<file path="config.mk">
export PLATFORM = asap7
export DESIGN_NAME = alu16_muldiv_seq
export DESIGN_NICKNAME = d
export VERILOG_FILES = /design/src/rtl/alu16_muldiv_seq.sv
export SDC_FILE = /design/constraint.sdc
export NUM_CORES = 1
export LEC_CHECK = 0
export BUFFER_PORTS_ARGS = -buffer_cell BUFx2_ASAP7_75t_R
export CORE_MARGIN = 1.5
export CORE_UTILIZATION = 50
export CORNER = TC
export DETAILED_ROUTE_END_ITERATION = 8
export PLACE_DENSITY = 0.86
export SLEW_MARGIN = 20
export SYNTH_ARGS = -nofsm -noshare
export SYNTH_HDL_FRONTEND = slang
export SYNTH_SLANG_ARGS = --single-unit
</file>
<file path="constraint.sdc">
# times in ps, capacitances in fF
create_clock -name Clock -period 350 [get_ports Clock]
set_input_delay 35 -clock Clock [delete_from_list [all_inputs] [get_ports Clock]]
set_output_delay 35 -clock Clock [all_outputs]
set_load 0.5 [all_outputs]
</file>
<file path="src/rtl/alu16_muldiv_seq.sv">
// alu16_muldiv_seq
// Multi-cycle unsigned multiply/divide sequencer driving an external 16-bit
// ripple ALU as its only adder/subtractor. 16x16->32 shift-add multiply and
// 16/16 restoring divide, one ALU pass per cycle for 16 cycles.
//
// Ports
//   Clock, Reset        rising-edge clock, synchronous active-high reset
//   Start, Mode         request pulse (IDLE only); 0 = multiply, 1 = divide
//   OpA, OpB            multiplicand/dividend, multiplier/divisor
//   Busy, Done          operation in progress; one-cycle completion pulse
//   Hi, Lo              product[31:16]/remainder, product[15:0]/quotient
//   DivZero             divide with OpB = 0 (set with Done)
//   ALU_A, ALU_B        ALU operand drive (zero outside RUN)
//   ALU_BNegate         0 = add, 1 = subtract
//   ALU_Op, ALU_Shamt   constant OP_ADD and 0
//   ALU_Out, ALU_CarryOut  ALU result and carry (sub: 1 means A >= B)
module alu16_muldiv_seq (
  input  logic        Clock,
  input  logic        Reset,
  input  logic        Start,
  input  logic        Mode,
  input  logic [15:0] OpA,
  input  logic [15:0] OpB,
  output logic        Busy,
  output logic        Done,
  output logic [15:0] Hi,
  output logic [15:0] Lo,
  output logic        DivZero,
  output logic [15:0] ALU_A,
  output logic [15:0] ALU_B,
  output logic        ALU_BNegate,
  output logic [2:0]  ALU_Op,
  output logic [3:0]  ALU_Shamt,
  input  logic [15:0] ALU_Out,
  input  logic        ALU_CarryOut
);

  localparam logic [2:0] OP_ADD = 3'b010;

  typedef enum logic [1:0] {
    IDLE = 2'd0,
    RUN  = 2'd1,
    DONE = 2'd2
  } state_t;

  state_t      state, state_next;
  logic [3:0]  cnt;
  logic        mode_q;
  logic [15:0] hi_q;   // multiply: upper product half; divide: partial remainder R
  logic [15:0] lo_q;   // multiply: lower product half; divide: quotient Q
  logic [15:0] m_q;    // multiplier M or divisor D
  logic        dz_q;
  logic        load;
  logic        div_zero_req;
  logic [16:0] s;
  logic        ok;

  // R always stays below D, so its 17th bit is zero between iterations and
  // only the shifted-out bit of S needs the extra position.
  assign s            = {hi_q, lo_q[15]};
  assign ok           = s[16] | ALU_CarryOut;
  assign div_zero_req = Mode && (OpB == '0);

  always_ff @(posedge Clock) begin
    if (Reset) state <= IDLE;
    else       state <= state_next;
  end

  always_comb begin
    state_next  = state;
    Busy        = 1'b0;
    Done        = 1'b0;
    load        = 1'b0;
    ALU_A       = '0;
    ALU_B       = '0;
    ALU_BNegate = 1'b0;
    case (state)
      IDLE: begin
        if (Start) begin
          load       = 1'b1;
          state_next = div_zero_req ? DONE : RUN;
        end
      end
      RUN: begin
        Busy        = 1'b1;
        ALU_A       = mode_q ? s[15:0] : hi_q;
        ALU_B       = m_q;
        ALU_BNegate = mode_q;
        if (cnt == 4'd15) state_next = DONE;
      end
      DONE: begin
        Done       = 1'b1;
        state_next = IDLE;
      end
      default: state_next = IDLE;
    endcase
  end

  always_ff @(posedge Clock) begin
    if (Reset) begin
      cnt    <= '0;
      mode_q <= 1'b0;
      hi_q   <= '0;
      lo_q   <= '0;
      m_q    <= '0;
      dz_q   <= 1'b0;
    end else if (load) begin
      cnt    <= '0;
      mode_q <= Mode;
      m_q    <= OpB;
      if (div_zero_req) begin
        hi_q <= OpA;
        lo_q <= '1;
        dz_q <= 1'b1;
      end else begin
        hi_q <= '0;
        lo_q <= OpA;
        dz_q <= 1'b0;
      end
    end else if (state == RUN) begin
      cnt <= cnt + 4'd1;
      if (mode_q) begin
        if (ok) begin
          hi_q <= ALU_Out;
          lo_q <= {lo_q[14:0], 1'b1};
        end else begin
          hi_q <= s[15:0];
          lo_q <= {lo_q[14:0], 1'b0};
        end
      end else begin
        if (lo_q[0]) begin
          hi_q <= {ALU_CarryOut, ALU_Out[15:1]};
          lo_q <= {ALU_Out[0], lo_q[15:1]};
        end else begin
          hi_q <= {1'b0, hi_q[15:1]};
          lo_q <= {hi_q[0], lo_q[15:1]};
        end
      end
    end
  end

  assign Hi        = hi_q;
  assign Lo        = lo_q;
  assign DivZero   = dz_q;
  assign ALU_Op    = OP_ADD;
  assign ALU_Shamt = '0;

endmodule

</file>
After elaboration in Yosys (flattened, before gate mapping)
Index checks and enable logic that the tools add are counted.
{"block": "totals", "register_bits": 56, "out_inout_bits": 75}
{"block": "op_classes", "muxes": 25, "reduce_logical": 6, "bitwise_logic": 1, "addsub": 1, "n_eq_ne": 5}
{"operator": "2-to-1 mux 16 bit", "n": 14}
{"operator": "logical NOT 16 bit", "n": 1}
{"operator": "2-to-1 mux 1 bit", "n": 7}
{"operator": "2-to-1 mux 2 bit", "n": 3}
{"operator": "adder 4 x 1 -> 4 bit, second input constant", "n": 1}
{"operator": "== test 4 bit, second input constant", "n": 1}
{"operator": "inequality test 2 bit, second input constant", "n": 2}
{"operator": "case mux 2 bit (2 select lines)", "n": 1}
{"operator": "== test 2 x 1 -> 1 bit, second input constant", "n": 1}
{"operator": "== test 2 bit, second input constant", "n": 1}
{"operator": "logical NOT 2 bit", "n": 1}
{"operator": "AND reduction 2 bit", "n": 1}
{"operator": "nonzero test 2 bit", "n": 1}
{"operator": "OR reduction 2 bit", "n": 1}
{"operator": "logical AND 1 bit", "n": 1}
{"operator": "bitwise OR 1 bit", "n": 1}

Logic depth before layout (Yosys ltp)
Gate-level depths: netlist of the first run.
{"block": "logic_depth", "ltp_word": 5, "mapped_depth": 7}

Worst setup path after synthesis of the first run
Ideal clock, no wire load.
{"block": "synth_timing", "path_type": "flip-flop to output port", "start": "reg mode_q", "end": "out ALU_A[0]", "required_time_ps": 315.0, "path_stages_with_launch": 7, "arrival_time_ps": 232.2, "setup_slack_ps": 82.8, "path_buffers": 3, "path_cell_list": "DFFHQNx1 INVx1 BUFx2 BUFx2 BUFx2 NAND2x1 OA211x2"}
{"block": "synth_via", "elab_chain_len": 2}
{"element": "from (decl)", "line": "48", "text": "logic mode_q;"}
{"element": "from (signal assigned)", "line": "109", "text": "mode_q <= Mode;"}
{"element": "2-to-1 mux 16 bit", "line": "86", "text": "ALU_A = mode_q ? s[15:0] : hi_q;"}
{"element": "2-to-1 mux 16 bit", "line": "77", "text": "case (state)"}
{"element": "to (decl)", "line": "29", "text": "output logic [15:0] ALU_A,"}
Every way passes these cells.

Worst setup path in the final report of the first run
{"block": "layout_timing", "start": "reg state[0]", "end": "out ALU_A[5]"}
{"block": "layout_via", "elab_chain_len": 2}
{"element": "from (decl)", "line": "46", "text": "state_t state, state_next;"}
{"element": "from (signal assigned)", "line": "66", "text": "else state <= state_next;"}
{"element": "== test 2 x 1 -> 1 bit", "line": "77"}
{"element": "2-to-1 mux 16 bit", "line": "77"}
Every way passes these cells.

==> impl_metrics.py, run 1 <==
metrics = {
    "power_and_ir_drop": {
        "combPwrFrac": 0.353,
        "p_sw_uw": 157.7,
        "swShare": 0.3315,
        "seq_power_share": 0.472,
        "power_density_mw_per_mm2": 7012,
        "clock_power_share": 0.175,
        "vdd_drop_max_mv": 2.789,
        "leakage_nw": 63.19,
        "internal_power_uw": 317.9,
    },
    "timing": {
        "slew_headroom": 0.6288,
        "setup_slack_ps": 22.02,
        "rsz0062_at_grt": "false",
        "period_needed_ps": 328.0,
        "setup-violations-final": 0,
        "fmax_mhz": 3049,
        "tns_ps": 0,
        "hold_viol": 0,
        "drv_slew": 0,
        "tightest_slew_ps": 118.8,
        "fin_skew_ps": 6.731,
        "fin_crit_sh": 0.9371,
    },
    "setup_path": {
        "end_kind": "primary output",
        "worst-path-buf-inv": 3,
        "crit_required_ps": 315,
        "critPathArrivalTime_ps": 293,
        "crit_family": "buffers and inverters",
        "path_max_fanout": 20,
        "cp_slowest_stage_delay_ps": 75,
        "cp_cell_sequence": "INVx1 > NAND2x1 > INVx2 > OA211x2 > BUFx2",
        "worstSetupStartpointType": "flop",
        "crit_slowest_cell": "DFFHQNx1",
        "critical_path_class": "reg2out",
    },
    "grt": {
        "grt_max_degree": 39,
        "grt_pass1_vias": 4706,
        "grt-ovfl-total": 0,
        "grt_use_total": 0.09262,
        "grt_pass1_wl_mm": 2.250,
    },
    "synth": {
        "synth_area_per_cell_sq_um": 0.1169,
        "ys_types": 29,
        "synth_compound_area_frac": 0.3217,
        "syn-instance-count": 484,
        "synthTopCellsByArea": "DFFHQNx1, OA211x2, NAND2x1",
        "ys_seq_elements": 56,
        "synth_fa_ha_area_frac": 0,
        "ys_seq_area_frac": 0.2887,
        "synth_xor_area_frac": 0.002836,
        "synth_top_cell_by_area": "DFFHQNx1",
        "syn_area_sq_um": 56.56,
        "synth_top_area_frac": 0.2887,
        "synth_comb_area_leader": "compound AO/OA/AOI/OAI gates",
        "synth-warning-count": 1,
        "yosys.area_share.simple": 0.2851,
    },
    "cts": {
        "cts_root_buffer": "BUFx2",
        "clock_path_buffers": 2,
        "clock_sinks": 56,
        "numCtsBuffers": 5,
        "clk_latency_ps": 61,
        "cts_tree": "built",
        "htree_levels": 2,
        "path_clk_slew_ps": 46,
    },
    "route": {
        "vias": 5105,
        "wl_per_cell_um": 2.150,
        "drt_iter0_markers": 184,
        "ant_nets": 0,
        "dr.pass1.iters": 4,
        "finalWirelength_mm": 1.475,
        "drc": 0,
        "detail_route.vias_per_cell": 7.442,
    },
    "final_layout": {
        "drive_gt1_frac": 0.4869,
        "fillCellCount": 584,
        "layout.cells.non_filler": 686,
        "seq_area_sq_um": 16.33,
        "nNetsFinal": 662,
        "n_antenna_cell": 0,
        "multiInputGateArea_sq_um": 34.48,
        "syn2layout_area_growth_pct": 19.95,
    },
    "floorplanning": {
        "die-width_um": 13.64,
        "num_rows": 38,
        "start_util": 0.5208,
        "die_area_sq_um": 185.9,
        "core_sq_um": 108.6,
        "die_y_um": 13.64,
        "ioPinCount": 128,
    },
    "placement": {
        "dp_cells": 649,
        "gp_congestion": 0.5952,
        "portBuffers": 120,
        "hpwl_mm": 1.098,
        "post-place-ws_ps": 67.96,
    },
    "outcome": {
        "status": "completed",
    },
    "run": {
        "max_cap_violations": 0,
    },
    "worst_hold_path": {
        "hold_class": "in2reg",
    },
}
-- path summary, 6_finish.rpt --
kind | from | endpoint | slack (ps) | depth (start not counted)
setup / recovery | state[0] | ALU_A[5] | 22 | 5
hold / removal | OpB[13] | m_q[13] | 5 | 2
setup reg to reg | state[1] | Lo[5] | 59 | 5
hold reg to reg | DivZero | DivZero | 70 | 2
-- state kept, by name (all words and copies together) (netlist names) --
name,cells
state,2
cnt,4
mode_q,1
Hi,16
Lo,16
DivZero,1
m_q,16
-- cells by family after synthesis --
| group | Yosys count |
|---|---|
| compound gates | 156 |
| simple gates | 180 |
| xor+xnor | 1 |
| flops | 56 |
| buf+inv | 89 |
| other cells | 2 |
-- worst reg2reg max path: cells and delay by family (launching register included) --
| kind | cells | stage delay, ps |
|---|---|---|
| flops | 1 | 79 |
| compound gates | 1 | 19 |
| buf+inv | 2 | 71 |
| simple gates | 2 | 108 |
-- power by group through the flow --
stage	sequential, mW	combinational [mW]	clock [mW]
2_1_floorplan	0.232	0.124	0
3_3_place_gp	0.233	0.159	0
3_5_place_dp	0.233	0.162	0
4_1_cts	0.224	0.165	0.0834
5_1_grt	0.226	0.177	0.0877
6_report	0.224	0.168	0.0832
-- synthesized netlist by cell type (all sizes together) --
library cell   n
AOI21          2
OA211         65
OAI21         18
AO32          14
OA21           3
AND2          36
TIEHI          1
AO221          2
AO22           1
AO21          35
XNOR2          1
AO211          1
OR4            9
OR2           16
DFFHQN        56
INV           41
NOR3           1
OR5            1
BUF           48
NAND2         52
NOR2          20
OR3           22
AND3          23
AOI211        15
TIELO          1
-- metal layers --
metal | wire length, um | global-route usage
M5 | 116 | 0.03981
M6 | 0 | 0
M4 | 176 | 0.02793
M7 | 0 | 0
M2 | 489 | 0.2009
M3 | 692 | 0.1831
-- final cells by class --
| type | instances | share of cell area |
|---|---|---|
| Sequential cell | 56 | 0.2407 |
| Timing Repair Buffer | 161 | 0.1773 |
| Clock buffer | 8 | 0.009241 |
| Inverter | 41 | 0.02729 |
| Tie cell | 7 | 0.004513 |
| Tap cell | 76 | 0.03267 |
| Multi-Input combinational cell | 337 | 0.5083 |
-- timing repair --
item / in CTS / in global routing
hold buffers: 13 / 16
setup endpoints to repair: 16 / 0
setup buffers: 0 / 0
resized for setup: 1 / 0
hold endpoints to repair: 13 / 16
-- layout by cell type, fill, tap and decap left out, drive strengths merged --
cell and instances:
OAI21 18, INV 41, NAND2 52, NOR2 20, AO221 2, AND2 36
OR4 9, AO21 35, AOI211 15, OA21 3, OA211 65, AO211 1
AO32 14, NOR3 1, DFFHQN 56, OR5 1, OR3 22, OR2 16
AOI21 2, AND3 23, BUF 169, TIELO 6, XNOR2 1, AO22 1
TIEHI 1
-- through the flow --
stage               area (sq um)    util  hold WS (ps)  total power, mW
finish                     67.84  0.6247         4.633           0.4757
detailed placement         65.09  0.5994         68.42           0.3945
global placement           65.09  0.5994         67.71           0.3921
floorplan                  56.77       -         47.87           0.3557
CTS                        66.67  0.6140        0.6125           0.4724
global route               67.84  0.6247         1.516           0.4899
No activity file was read; power rests on OpenSTA's default activity.
==> run 2: changes to the inputs <==
--- a/config.mk
+++ b/config.mk
@@ -6,7 +6,7 @@
 export NUM_CORES = 1
 export LEC_CHECK = 0
 export BUFFER_PORTS_ARGS = -buffer_cell BUFx2_ASAP7_75t_R
-export CORE_MARGIN = 1.5
+export CORE_MARGIN = 1.2
 export CORE_UTILIZATION = 50
 export CORNER = TC
 export DETAILED_ROUTE_END_ITERATION = 8
==> run 2 against run 1 <==
  * Worst hold slack got worse by 0.93 ps
  * Cell count decreased by 0.15%
  * Worst setup slack got worse by 9.0 ps
  * First-iteration DRC count decreased by 4.9%
  * Wire length decreased by 1.8%
  * Power increased by 1.5%
  * Global-route usage increased by 0.47 points
  * Register-to-register slack improved by 2 ps
  * Combinational power about the same
  * Sequential share of layout area about the same
  * Clock power increased by 7.9%
==> impl_metrics.py, run 2 (synthesis results as in run 1) <==
metrics = {
    "outcome": {
        "status": "completed",
    },
    "floorplanning": {
        "die-width_um": 13.04,
        "ioPinCount": 128,
        "die_y_um": 13.04,
        "die_area_sq_um": 169.9,
        "num_rows": 38,
        "start_util": 0.5208,
        "core_sq_um": 108.6,
    },
    "route": {
        "dr.pass1.iters": 4,
        "ant_nets": 0,
        "detail_route.vias_per_cell": 7.323,
        "finalWirelength_mm": 1.449,
        "wl_per_cell_um": 2.115,
        "drt_iter0_markers": 175,
        "vias": 5016,
        "drc": 0,
    },
    "setup_path": {
        "path_max_fanout": 62,
        "critPathArrivalTime_ps": 302,
        "reg2reg_depth": 5,
        "cp_slowest_stage_delay_ps": 67,
        "end_kind": "primary output",
        "crit_required_ps": 315,
        "cp_cell_sequence": "INVx2 > BUFx10 > NAND2x1 > OA211x2 > BUFx2",
        "rrSetupSlack_ps": 61,
        "critical_path_class": "reg2out",
        "r2r-start": "state[1]",
        "worstSetupStartpointType": "flop",
        "crit_slowest_cell": "DFFHQNx1",
        "reg2reg_to": "Lo[1]",
    },
    "final_layout": {
        "nNetsFinal": 661,
        "layout.cells.non_filler": 685,
        "layout_commonest_cell": "BUFx2",
        "syn2layout_area_growth_pct": 20.19,
        "final_cell_mix": "BUFx2, OA211x2, DFFHQNx1",
        "fillCellCount": 553,
        "drive_gt1_frac": 0.4860,
        "n_antenna_cell": 0,
    },
    "grt": {
        "busiest_layer": "M2",
        "grt_max_degree": 63,
        "m3_usage": 0.1892,
        "grt_pass1_vias": 4577,
        "grt_pass1_wl_mm": 2.162,
        "m2_usage": 0.2150,
        "grt_use_total": 0.09732,
        "grt-ovfl-total": 0,
        "use_m4": 0.02632,
    },
    "timing": {
        "tightest_slew_ps": 121.0,
        "tns_ps": 0,
        "drv_slew": 0,
        "setup-violations-final": 0,
        "hold_viol": 0,
        "fin_crit_sh": 0.9627,
        "fin_skew_ps": 8.779,
        "rsz0062_at_grt": "false",
        "period_needed_ps": 336.9,
        "slew_headroom": 0.6218,
        "fmax_mhz": 2968,
    },
    "worst_hold_path": {
        "hold_path_depth": 2,
        "holdPathEnd": "m_q[0]",
        "min_from": "OpB[0]",
        "hold_class": "in2reg",
    },
    "placement": {
        "hpwl_mm": 1.061,
        "dp_cells": 649,
        "portBuffers": 120,
        "gp_congestion": 0.5957,
    },
    "cts": {
        "clk_latency_ps": 63,
        "clock_sinks": 56,
        "htree_levels": 2,
        "cts_root_buffer": "BUFx2",
        "clock_path_buffers": 2,
        "numCtsBuffers": 5,
        "cts_setup_buffers": 0,
        "path_clk_slew_ps": 54,
        "cts_tree": "built",
    },
    "run": {
        "max_cap_violations": 0,
    },
    "power_and_ir_drop": {
        "vdd_drop_max_mv": 3.228,
        "power_density_mw_per_mm2": 7103,
        "p_total_uw": 482.8,
        "leakage_nw": 63.57,
    },
}
-- run 2: cell count changes in the layout (fill, tap and decap cells not counted), sizes merged --
cell  change
BUF       -2
INV       +1
-- run 2: worst max path at each step --
stage | startpoint | to | slack, ps | depth (start not counted)
global route | mode_q | ALU_A[6] | 1 | 5
CTS | mode_q | ALU_A[4] | 17 | 5
finish | mode_q | ALU_A[4] | 13 | 5
detailed placement | state[0] | ALU_A[8] | 67 | 5
global placement | state[1] | Lo[8] | 75 | 5
floorplan | mode_q | ALU_A[0] | 83 | 6
-- run 2: routing by layer --
layer | wire length, um | vias to the layer above
M7 | 0 | -
M1 | - | 1937
M6 | 0 | 0
M2 | 474 | 2558
M4 | 179 | 104
M5 | 116 | 0
M3 | 679 | 417
-- run 2: cell type report --
| cell class | count | area, sq um | area share |
|---|---|---|---|
| inverter | 41 | 1.852 | 0.02724 |
| clock buffer | 7 | 0.6415 | 0.009438 |
| multi-input combinational | 337 | 34.48 | 0.5073 |
| timing repair buffer | 160 | 12.07 | 0.1776 |
| tap | 76 | 2.216 | 0.03260 |
| sequential | 56 | 16.33 | 0.2402 |
| tie | 7 | 0.3062 | 0.004505 |
| clock inverter | 1 | 0.07290 | 0.001073 |
-- run 2: critical path, delay by kind of cell, from the launching register on --
| family | cells | cell delay [ps] |
|---|---|---|
| AOI/OAI and AO/OA | 1 | 40 |
| and+or+nand+nor | 1 | 16 |
| buffers and inverters | 3 | 107 |
| DFF | 1 | 67 |
-- run 2: stage by stage --
step	utilization	instance area, sq um	hold slack [ps]	setup WS, ps
finish	0.6259	67.97	3.703	13.06
floorplan	-	56.77	47.87	82.80
detailed placement	0.6004	65.20	68.64	66.53
CTS	0.6172	67.02	0.1041	16.55
global placement	0.6004	65.20	67.66	74.76
global route	0.6259	67.97	1.541	1.457
-- run 2: power breakdown --
group	internal [mW]	switching, mW
logic	0.0826	0.0859
registers	0.210	0.0142
clock network	0.0306	0.0592
-- run 2: timing repair --
item	4_1_cts	5_1_grt
resized for setup	1	0
endpoints found under the setup margin	16	0
hold endpoints to repair	15	13
hold buffers	15	13
==> run 3: changes to the inputs <==
--- a/config.mk
+++ b/config.mk
@@ -11,6 +11,7 @@
 export CORNER = TC
 export DETAILED_ROUTE_END_ITERATION = 8
 export PLACE_DENSITY = 0.86
+export SETUP_SLACK_MARGIN = 15.0
 export SLEW_MARGIN = 20
 export SYNTH_ARGS = -nofsm -noshare
 export SYNTH_HDL_FRONTEND = slang
==> run 3 against run 2 <==
  * Maximum frequency is 1.1% higher
  * Cell area is 0.26% higher
  * Die area stayed put
  * Clock skew is 0.99 ps lower
  * Wire length is 0.14% higher
  * Critical endpoint is now ALU_A[1]
  * Combinational power hardly changed
  * Sequential cell count stayed put
  * Critical path depth stayed put
==> impl_metrics.py, run 3 (synthesis results as in run 1) <==
metrics = {
    "outcome": {
        "status": "completed",
    },
    "placement": {
        "hpwl_mm": 1.061,
        "gp_congestion": 0.5957,
        "portBuffers": 120,
    },
    "setup_path": {
        "cp_slowest_stage_delay_ps": 70,
        "rrSetupSlack_ps": 61,
        "path_max_fanout": 62,
        "critical_path_class": "reg2out",
        "crit_slowest_cell": "DFFHQNx1",
        "critPathArrivalTime_ps": 298,
        "end_kind": "primary output",
        "crit_required_ps": 315,
        "cp_cell_sequence": "INVx3 > BUFx12f > NAND2x1 > OA211x2 > BUFx2",
        "reg2reg_to": "Lo[1]",
        "reg2reg_depth": 5,
        "worstSetupStartpointType": "flop",
        "r2r-start": "state[1]",
    },
    "timing": {
        "rsz0062_at_grt": "false",
        "hold_viol": 0,
        "period_needed_ps": 333.3,
        "tightest_slew_ps": 123.8,
        "setup-violations-final": 0,
        "fmax_mhz": 3001,
        "fin_crit_sh": 0.9522,
        "drv_slew": 0,
        "fin_skew_ps": 7.789,
        "tns_ps": 0,
        "slew_headroom": 0.6132,
    },
    "power_and_ir_drop": {
        "power_density_mw_per_mm2": 7093,
        "p_total_uw": 483.4,
        "leakage_nw": 63.93,
        "vdd_drop_max_mv": 3.241,
    },
    "route": {
        "ant_nets": 0,
        "wl_per_cell_um": 2.115,
        "drt_iter0_markers": 167,
        "vias": 5022,
        "dr.pass1.iters": 4,
        "detail_route.vias_per_cell": 7.321,
        "drc": 0,
        "finalWirelength_mm": 1.451,
    },
    "grt": {
        "grt-ovfl-total": 0,
        "grt_use_total": 0.09732,
        "grt_pass1_wl_mm": 2.162,
        "grt_max_degree": 63,
        "grt_pass1_vias": 4577,
    },
    "floorplanning": {
        "die_area_sq_um": 169.9,
        "ioPinCount": 128,
        "die-width_um": 13.04,
        "die_y_um": 13.04,
        "start_util": 0.5208,
        "num_rows": 38,
        "core_sq_um": 108.6,
    },
    "worst_hold_path": {
        "hold_path_depth": 2,
        "holdPathEnd": "m_q[0]",
        "min_from": "OpB[0]",
        "hold_class": "in2reg",
    },
    "final_layout": {
        "final_cell_mix": "BUFx2, OA211x2, DFFHQNx1",
        "nNetsFinal": 662,
        "n_antenna_cell": 0,
        "drive_gt1_frac": 0.4869,
        "fillCellCount": 550,
        "layout_commonest_cell": "BUFx2",
        "syn2layout_area_growth_pct": 20.49,
    },
    "run": {
        "max_cap_violations": 0,
    },
    "cts": {
        "clock_sinks": 56,
        "path_clk_slew_ps": 53,
        "cts_tree": "built",
        "htree_levels": 2,
        "clk_latency_ps": 61,
        "clock_path_buffers": 2,
        "numCtsBuffers": 5,
        "cts_root_buffer": "BUFx2",
    },
}
## run 3: changes by cell type in the layout (fill, tap and decap cells not counted), sizes merged
cell,previous run,this run
BUF,167,168
## run 3: per-stage QoR
stage,utilization,area [sq um],cells,setup WS [ps],hold WS (ps)
after detailed placement,0.6004,65.20,649,66.53,68.64
after CTS,0.6172,67.02,672,16.55,0.1041
after floorplan,-,56.77,489,82.80,47.87
final,0.6276,68.15,686,16.74,4.725
after global routing,0.6276,68.15,686,15.25,1.267
after global placement,0.6004,65.20,649,74.76,67.66
## run 3: final cells by class
| type | count | area [sq um] | area share |
|---|---|---|---|
| repair buffers | 161 | 12.22 | 0.1793 |
| clock buffers | 7 | 0.6415 | 0.009414 |
| multi-input cells | 337 | 34.48 | 0.5060 |
| tie cells | 7 | 0.3062 | 0.004493 |
| inverters | 41 | 1.881 | 0.02760 |
| well taps | 76 | 2.216 | 0.03252 |
| flip-flops and latches | 56 | 16.33 | 0.2396 |
| clock inverters | 1 | 0.07290 | 0.001070 |
## run 3: routing by layer
metal	up-vias	wire length, um	track usage
M7	-	0	0
M6	0	0	0
M5	0	120	0.04567
M4	105	172	0.02632
M3	411	675	0.1892
M2	2567	483	0.2150
M1	1939	-	-
## run 3: worst max-delay path: cells and delay by family (launching register included)
kind	cells	cell delay, ps
compound gates	1	41
flops	1	70
buf+inv	3	86
simple gates	1	17
## run 3: worst max path at each step
stage / startpoint / endpoint / cells past startpoint
4_1_cts: mode_q / ALU_A[4] / 5
2_1_floorplan: mode_q / ALU_A[0] / 6
3_3_place_gp: state[1] / Lo[8] / 5
3_5_place_dp: state[0] / ALU_A[8] / 5
6_report: mode_q / ALU_A[1] / 5
5_1_grt: state[0] / ALU_B[4] / 5
## run 3: power by group
group / switching [mW] / internal, mW
Combinational: 0.0863 / 0.0833
Clock: 0.0587 / 0.0306
Sequential: 0.0142 / 0.210
## run 3: what timing repair did
item | in CTS | in global routing
setup buffers | 0 | 1
setup endpoints to repair | 16 | 16
cloned | 0 | 0
hold endpoints to repair | 15 | 13
resized for setup | 1 | 3
hold buffers | 15 | 13
